<file path="config.mk">
export PLATFORM = asap7
export DESIGN_NAME = m_stage_mem_unit
export DESIGN_NICKNAME = d
export VERILOG_FILES = /design/src/rtl/m_stage_mem_unit.sv
export SDC_FILE = /design/constraint.sdc
export NUM_CORES = 1
export LEC_CHECK = 0
export ABC_AREA = 1
export BUFFER_PORTS_ARGS = -buffer_cell BUFx4_ASAP7_75t_R
export CAP_MARGIN = 25
export CORE_UTILIZATION = 56
export CORNER = BC
export CTS_CLUSTER_SIZE = 25
export DETAILED_ROUTE_END_ITERATION = 8
export PLACE_DENSITY = 0.95
export SLEW_MARGIN = 20
export SYNTH_ARGS = -nofsm -noshare
export SYNTH_HDL_FRONTEND = slang
export SYNTH_SLANG_ARGS = --single-unit
</file>
<file path="constraint.sdc">
# times in ps, capacitances in fF
create_clock -name clk -period 456 [get_ports clk]
set_input_delay 45.6 -clock clk [delete_from_list [all_inputs] [get_ports clk]]
set_output_delay 45.6 -clock clk [all_outputs]
set_load 5 [all_outputs]
</file>
<file path="src/rtl/m_stage_mem_unit.sv">
// Memory stage: consumes the E/M pipeline register, issues loads/stores on a
// ready/valid data-memory port, stalls E/M while an access is outstanding and
// produces a registered writeback bundle tagged with the ROB id.
module m_stage_mem_unit #(
  parameter int WORD_SIZE    = 32,
  parameter int ROB_ID_WIDTH = 7
) (
  input  logic                    clk,
  input  logic                    reset,
  input  logic                    valid,
  input  logic [1:0]              instruction_type,
  input  logic [WORD_SIZE-1:0]    pc,
  input  logic [2:0]              funct3,
  input  logic [WORD_SIZE-1:0]    aluResult,
  input  logic [WORD_SIZE-1:0]    s2,
  input  logic [ROB_ID_WIDTH-1:0] rob_id,
  output logic                    stall,
  output logic                    mem_req_valid,
  input  logic                    mem_req_ready,
  output logic                    mem_req_we,
  output logic [WORD_SIZE-1:0]    mem_req_addr,
  output logic [WORD_SIZE-1:0]    mem_req_wdata,
  output logic [3:0]              mem_req_be,
  input  logic                    mem_resp_valid,
  input  logic [WORD_SIZE-1:0]    mem_resp_rdata,
  output logic                    wb_valid,
  output logic [ROB_ID_WIDTH-1:0] wb_rob_id,
  output logic [WORD_SIZE-1:0]    wb_pc,
  output logic [WORD_SIZE-1:0]    wb_result,
  output logic                    wb_exception
);

  typedef enum logic {
    S_IDLE = 1'b0,
    S_WAIT = 1'b1
  } state_t;

  state_t state, state_next;

  logic                 is_load, is_store, mem_op;
  logic                 illegal, misaligned, bad;
  logic                 done, accept;
  logic [1:0]           lane_q;
  logic [7:0]           load_byte;
  logic [15:0]          load_half;
  logic [WORD_SIZE-1:0] load_data;
  logic [WORD_SIZE-1:0] result_next;

  // Decode the op class and flag illegal or misaligned memory accesses.
  always_comb begin
    is_load    = (instruction_type == 2'b01);
    is_store   = (instruction_type == 2'b10);
    mem_op     = valid & (is_load | is_store);
    illegal    = 1'b0;
    if (is_load)
      illegal = !(funct3 inside {3'b000, 3'b001, 3'b010, 3'b100, 3'b101});
    else if (is_store)
      illegal = !(funct3 inside {3'b000, 3'b001, 3'b010});
    misaligned = ((funct3[1:0] == 2'b01) & aluResult[0]) |
                 ((funct3[1:0] == 2'b10) & (aluResult[1:0] != 2'b00));
    bad        = mem_op & (illegal | misaligned);
  end

  // Next-state, request valid and single-cycle completion pulse.
  always_comb begin
    state_next    = state;
    mem_req_valid = 1'b0;
    done          = 1'b0;
    accept        = 1'b0;
    if (reset) begin
      unique case (state)
        S_IDLE: begin
          if (mem_op && !bad) begin
            mem_req_valid = 1'b1;
            if (mem_req_ready) begin
              accept = 1'b1;
              if (is_store) done = 1'b1;
              else          state_next = S_WAIT;
            end
          end else if (valid) begin
            done = 1'b1;
          end
        end
        S_WAIT: begin
          if (mem_resp_valid) begin
            done       = 1'b1;
            state_next = S_IDLE;
          end
        end
        default: state_next = S_IDLE;
      endcase
    end
    stall = reset & mem_op & !done;
  end

  // Request address and lane-formatted store data / byte enables.
  always_comb begin
    mem_req_we   = is_store;
    mem_req_addr = {aluResult[WORD_SIZE-1:2], 2'b00};
    unique case (funct3[1:0])
      2'b00: begin
        mem_req_wdata = {4{s2[7:0]}};
        mem_req_be    = 4'b0001 << aluResult[1:0];
      end
      2'b01: begin
        mem_req_wdata = {2{s2[15:0]}};
        mem_req_be    = aluResult[1] ? 4'b1100 : 4'b0011;
      end
      default: begin
        mem_req_wdata = s2;
        mem_req_be    = 4'b1111;
      end
    endcase
  end

  // Extract and extend the load value using the lane captured at acceptance.
  always_comb begin
    unique case (lane_q)
      2'b00:   load_byte = mem_resp_rdata[7:0];
      2'b01:   load_byte = mem_resp_rdata[15:8];
      2'b10:   load_byte = mem_resp_rdata[23:16];
      default: load_byte = mem_resp_rdata[31:24];
    endcase
    load_half = lane_q[1] ? mem_resp_rdata[31:16] : mem_resp_rdata[15:0];
    unique case (funct3[1:0])
      2'b00:   load_data = {{24{~funct3[2] & load_byte[7]}}, load_byte};
      2'b01:   load_data = {{16{~funct3[2] & load_half[15]}}, load_half};
      default: load_data = mem_resp_rdata;
    endcase
  end

  // Select the writeback value for the completing op.
  always_comb begin
    if (bad || is_store) result_next = '0;
    else if (is_load)    result_next = load_data;
    else                 result_next = aluResult;
  end

  // FSM state register and load lane capture.
  always_ff @(posedge clk or negedge reset) begin
    if (!reset) begin
      state  <= S_IDLE;
      lane_q <= '0;
    end else begin
      state <= state_next;
      if (accept) lane_q <= aluResult[1:0];
    end
  end

  // Writeback register: valid pulses on completion, payload holds otherwise.
  always_ff @(posedge clk or negedge reset) begin
    if (!reset) begin
      wb_valid     <= 1'b0;
      wb_rob_id    <= '0;
      wb_pc        <= '0;
      wb_result    <= '0;
      wb_exception <= 1'b0;
    end else begin
      wb_valid <= done;
      if (done) begin
        wb_rob_id    <= rob_id;
        wb_pc        <= pc;
        wb_result    <= result_next;
        wb_exception <= bad;
      end
    end
  end

endmodule
</file>
==> results.ini, run 1 <==
[cells_and_area]
nets = 1196
syn_to_final_growth_pct = 31.0
num_antenna_cells = 0
drive_above_1_share_pct = 47.0
final_util_pct = 74.5

[critical_path]
path_max_fanout = 50
cp_cell_sequence = BUFx4 -> INVx3 -> OAI21x1 -> NAND2x1 -> OAI21x1 -> NOR2x1 -> AOI21x1 -> AOI21x1 -> NOR3x1 -> BUFx4
required_ps = 410
crit_type = input port to primary output
crit_slowest_cell = AOI21x1
crit_path_end_kind = primary output
slowest_delay_ps = 47
cp_top_family = buffers and inverters
crit_path_start_kind = input port
crit_arrival_ps = 294
critPathBufInv = 3

[timing]
whs_ps = 4.36
finClkSkew_ps = 3.56
min_period_over_period_pct = 74.5
max_freq_mhz = 2940
tightest_slew_ps = 143
setup_tns_ps = 0
drv_slew = 0
period_minus_slack_ps = 340
rsz0062_at_grt = false
finalHoldViolations = 0
max_slew_margin_pct = 55.2
setup_viol = 0

[synth]
async_flop_share_pct = 100
synth.top_cells.by_area = DFFASRHQNx1 30%, NAND2x2 21%, NAND2x1 9.8%
synth_ff_type = DFFASRHQNx1
netlist.top_cell.by_area = DFFASRHQNx1
ys_seq_area_share_pct = 29.9
synth-seq-cells = 76
yosysWarnings = 1
synthTopCellsByCount = 140 x NAND2x2, 108 x NAND2x1, 102 x INVx1
netlist.area_leader.share_pct = 29.9
syn_avg_cell_area_sq_um = 0.128
syn_inst = 752
synth_cell_types = 31
synthMostInstantiatedCell = NAND2x2
synth.cell_area_sq_um = 96.3

[die]
io_pins = 289
start_util_pct = 56.9
die_width_microns = 15.1
core_sq_um = 169
num_rows = 48
die_area_sq_um = 228
die_h_microns = 15.1

[global_routing]
grt_use_m4_pct = 6.69
grt_max_degree = 63
overflow = 0
grt-busiest-layer = M2
grt_pass1_vias = 7274
grt.m2_usage_pct = 26.1
grt_pass1_wl_microns = 3670
grt_usage_pct = 12.7
use_m3_pct = 25.1

[cts]
cts_max_level = 3
cts_tree = done
worstSkewPairLatency_ps = 48
cts_max_path_buffers = 2
clockRootBuffer = BUFx4
clock-sinks = 76
postCtsSetupBuffers = 0
cts_buffers = 9
ctsHoldBuffers = 0
clk_pin_slew_worst_paths_ps = 21
cts_resized = 0

[routing]
drt-total-wl_microns = 2350
ant_nets = 0
drc_errors = 0
via_count = 7337
first_iter_violations = 164
dr.pass1.iters = 5
detail_route.wl_per_cell_microns = 2.04
via_per_inst = 6.37

[power]
p_leak_nw = 74.8
cellPowerDensity_mw_per_mm2 = 9280
max-vdd-ir-drop_v = 0.00306

[hold_path]
hold_class = input port to asynchronous set/reset pin

[placed_design]
post-dp-hpwl_microns = 1940
portBuffers = 286
gp_congestion = 0.583

[run]
cap_violations = 0

[outcome]
status = finished, final reports clean

-- final timing paths --
path / start / cells after the start / to / slack [ps]
min in group clk: pc[11] / 3 / wb_pc[11] / 15
worst max-delay path: funct3[1] / 10 / stall / 116
worst min register to register: wb_exception / 2 / wb_exception / 50
max in group asynchronous: reset / 2 / lane_q[0] / 362
worst max register to register: lane_q[1] / 10 / wb_result[18] / 172
worst min-delay path: reset / 1 / wb_pc[15] / 4
-- layout make-up --
type	count	area [sq um]
timing repair buffer	294	30.5
clock inverter	5	0.423
sequential	76	28.8
clock buffer	10	1.15
fill	830	43.2
tap	96	2.80
multi-input combinational	486	54.4
inverter	106	4.74
tie	78	3.41
-- layout by cell type, fill, tap and decap left out --
| cell type | instances |
|---|---|
| BUFx4 | 295 |
| NAND2x2 | 140 |
| NAND2x1 | 108 |
| INVx1 | 102 |
| DFFASRHQNx1 | 76 |
| TIEHIx1 | 76 |
| AO21x1 | 73 |
| OAI21x1 | 45 |
| NOR2x1 | 30 |
| AND2x2 | 24 |
| OA21x2 | 15 |
| AOI21x1 | 13 |
| AND3x1 | 8 |
| AO221x1 | 8 |
| NAND3x1 | 7 |
| AOI22x1 | 6 |
| INVx3 | 4 |
| BUFx3 | 4 |
| INVx2 | 2 |
| XOR2x2 | 2 |
| NOR3x1 | 2 |
| TIELOx1 | 2 |
| INVx5 | 2 |
| BUFx6f | 2 |
| NOR2x2 | 1 |
| OR4x1 | 1 |
| INVx4 | 1 |
| AO22x1 | 1 |
| AND4x1 | 1 |
| AO21x2 | 1 |
| BUFx12 | 1 |
| BUFx10 | 1 |
| BUFx24 | 1 |
-- cell families after synthesis --
logic type	count (synthesis)	share of synthesized area, %
xor gates and xnor gates	2	0.333
other	2	0.0908
AOI/OAI and AO/OA	162	17.6
DFF	76	29.9
and+or+nand+nor	322	38.5
buffers and inverters	188	13.6
-- power by group --
group / switching (mW) / leakage, nW / internal, mW
clock: 0.0966 / 1.22 / 0.0691
sequential: 0.0252 / 8.55 / 0.282
combinational: 0.403 / 65.1 / 0.295
-- routing by layer --
metal | part of all wire (%) | wire length (microns) | vias up
M1 | - | - | 2794
M2 | 29 | 690 | 3801
M3 | 48 | 1130 | 601
M4 | 18 | 412 | 139
M5 | 5.1 | 121 | 2
M6 | 0 | 0 | 0
M7 | 0 | 0 | -
-- registers in the layout (all words and copies together) (netlist names) --
signal and flops:
wb_pc 32, wb_result 32, wb_rob_id 7, lane_q 2, state 1, wb_exception 1, wb_valid 1
-- metrics by stage --
step	setup slack, ps	power (mW)	std cells	instance area (sq um)
detailed placement	105	1.01	1136	125
global route	105	1.21	1151	126
global placement	115	1.00	1135	124
floorplan	214	0.827	828	99.6
CTS	112	1.17	1151	126
finish	116	1.17	1151	126
Power figures use the tool's default switching activity.
==> run 2, diff against run 1 <==
--- a/config.mk
+++ b/config.mk
@@ -8,11 +8,11 @@
 export ABC_AREA = 1
 export BUFFER_PORTS_ARGS = -buffer_cell BUFx4_ASAP7_75t_R
 export CAP_MARGIN = 25
-export CORE_UTILIZATION = 56
+export CORE_UTILIZATION = 52
 export CORNER = BC
 export CTS_CLUSTER_SIZE = 25
 export DETAILED_ROUTE_END_ITERATION = 8
-export PLACE_DENSITY = 0.95
+export PLACE_DENSITY = 0.92
 export SLEW_MARGIN = 20
 export SYNTH_ARGS = -nofsm -noshare
 export SYNTH_HDL_FRONTEND = slang
==> constraint.sdc (replaced) <==
# times in ps, capacitances in fF
create_clock -name clk -period 337 [get_ports clk]
set_input_delay 33.7 -clock clk [delete_from_list [all_inputs] [get_ports clk]]
set_output_delay 33.7 -clock clk [all_outputs]
set_load 5 [all_outputs]
==> results.ini, run 2 (synthesis gave the netlist of run 1 again) <==
[outcome]
status = finished, final reports clean

[timing]
max_slew_margin_pct = 42.7
rsz0062_at_grt = false
period_minus_slack_ps = 257
min_period_over_period_pct = 76.4
tightest_slew_ps = 183
setup_ws_ps = 79.5
max_freq_mhz = 3880
finalHoldViolations = 0
setup_tns_ps = 0
whs_ps = 2.02
drv_slew = 0
finClkSkew_ps = 2.65
setup_viol = 0

[global_routing]
grt_max_degree = 59
grt_pass1_wl_microns = 3740
grt_pass1_vias = 7467
grt_usage_pct = 12.0
overflow = 0

[critical_path]
required_ps = 303
crit_start = funct3[1]
crit_type = input port to primary output
worstReg2RegStart = lane_q[1]
crit_path_start_kind = input port
crit_path_end_kind = primary output
crit_arrival_ps = 224
path_max_fanout = 25

[power]
p_switching_mw = 0.720
max-vdd-ir-drop_v = 0.00421
p_leak_nw = 76.1
cellPowerDensity_mw_per_mm2 = 12700
seq_power_share_pct = 25.2
switching_share_pct = 44.5
clkPwrFrac_pct = 15.6
p_total_mw = 1.62
internal_power_mw = 0.899
p_comb_share_pct = 59.2

[routing]
drc_errors = 0
via_per_inst = 6.35
detail_route.wl_per_cell_microns = 2.06
first_iter_violations = 128
dr.pass1.iters = 4
drt-total-wl_microns = 2400
via_count = 7401
ant_nets = 0

[cts]
ctsHoldBuffers = 3
cts_buffers = 9
clk_pin_slew_worst_paths_ps = 22
clockRootBuffer = BUFx4
cts_tree = done
postCtsSetupBuffers = 0
cts_max_level = 3
cts_resized = 0
cts_max_path_buffers = 2
clock-sinks = 76
worstSkewPairLatency_ps = 47

[die]
core_sq_um = 183
num_rows = 50
die_area_sq_um = 244
die_h_microns = 15.6
die_width_microns = 15.6
io_pins = 289
start_util_pct = 52.6

[placed_design]
pre_cts_slack_ps = 44.6
gp_congestion = 0.590
post-dp-hpwl_microns = 1980
placedCellCount = 1146
portBuffers = 286

[cells_and_area]
drive_above_1_share_pct = 47.5
seq_area_sq_um = 28.8
num_antenna_cells = 0
nets = 1205
multi_input_area_sq_um = 54.4
layout_commonest_cell = BUFx4
reg_top3 = wb_pc: 32 flops, wb_result: 32 flops, wb_rob_id: 7 flops
syn_to_final_growth_pct = 32.5
mostFrequentLayoutCells = 295 x BUFx4, 140 x NAND2x2, 108 x NAND2x1, 102 x INVx1
nFillCells = 923
instances_no_fill = 1165

[hold_path]
hold_class = input port to flip-flop
worstHoldStart = pc[14]

[run]
cap_violations = 0

## run 2: changes by cell type in the layout (fill, tap and decap cells not counted)
cell	delta
BUFx10	-1
BUFx12	+1
BUFx2	+3
BUFx3	+3
BUFx6f	+4
CKINVDCx5p33	+1
INVx3	-3
INVx4	+3
INVx5	-1
## run 2: final cells by class
| class | instances | share of cell area (%) |
|---|---|---|
| clock inverter | 5 | 0.537 |
| multi-input combinational | 486 | 42.6 |
| inverter | 106 | 3.71 |
| timing repair buffer | 303 | 24.5 |
| clock buffer | 11 | 1.09 |
| tap | 100 | 2.28 |
| sequential | 76 | 22.6 |
| tie | 78 | 2.67 |
## run 2: worst paths after layout
kind,end,slack (ps),cells after the start
min in group asynchronous,wb_pc[0],9,3
worst max-delay path,stall,80,10
worst max register to register,wb_result[19],87,10
worst min register to register,wb_result[10],51,3
worst min-delay path,wb_pc[14],2,3
max in group asynchronous,lane_q[1],223,4
## run 2: metrics by stage
stage | util, % | cell area [sq um]
3_3_place_gp | 68.4 | 125
3_5_place_dp | 68.5 | 125
5_1_grt | 69.8 | 128
2_1_floorplan | - | 99.6
6_report | 69.8 | 128
4_1_cts | 69.8 | 128
## run 2: critical path, cell delays in order
cell and delay (ps):
BUFx4 26, INVx3 31, OAI21x1 14, NAND2x1 13, OAI21x1 19, NOR2x1 13, AOI21x1 9, AOI21x1 20
NOR3x1 13, BUFx4 27
## run 2: power by group through the flow
stage          clock network (mW)  logic (mW)  registers [mW]
2_1_floorplan                   0       0.707           0.412
3_3_place_gp                    0       0.948           0.415
3_5_place_dp                    0       0.960           0.417
4_1_cts                     0.255       0.962           0.408
5_1_grt                     0.263       0.991           0.411
6_report                    0.252       0.959           0.408
## run 2: layer usage
layer | vias to the layer above | GRT usage (%) | wire, microns
M5 | 0 | 4.35 | 133
M6 | 0 | 0 | 0
M3 | 547 | 24.7 | 1160
M1 | 2813 | - | -
M2 | 3902 | 23.7 | 724
M7 | - | 0 | 0
M4 | 139 | 6.25 | 378
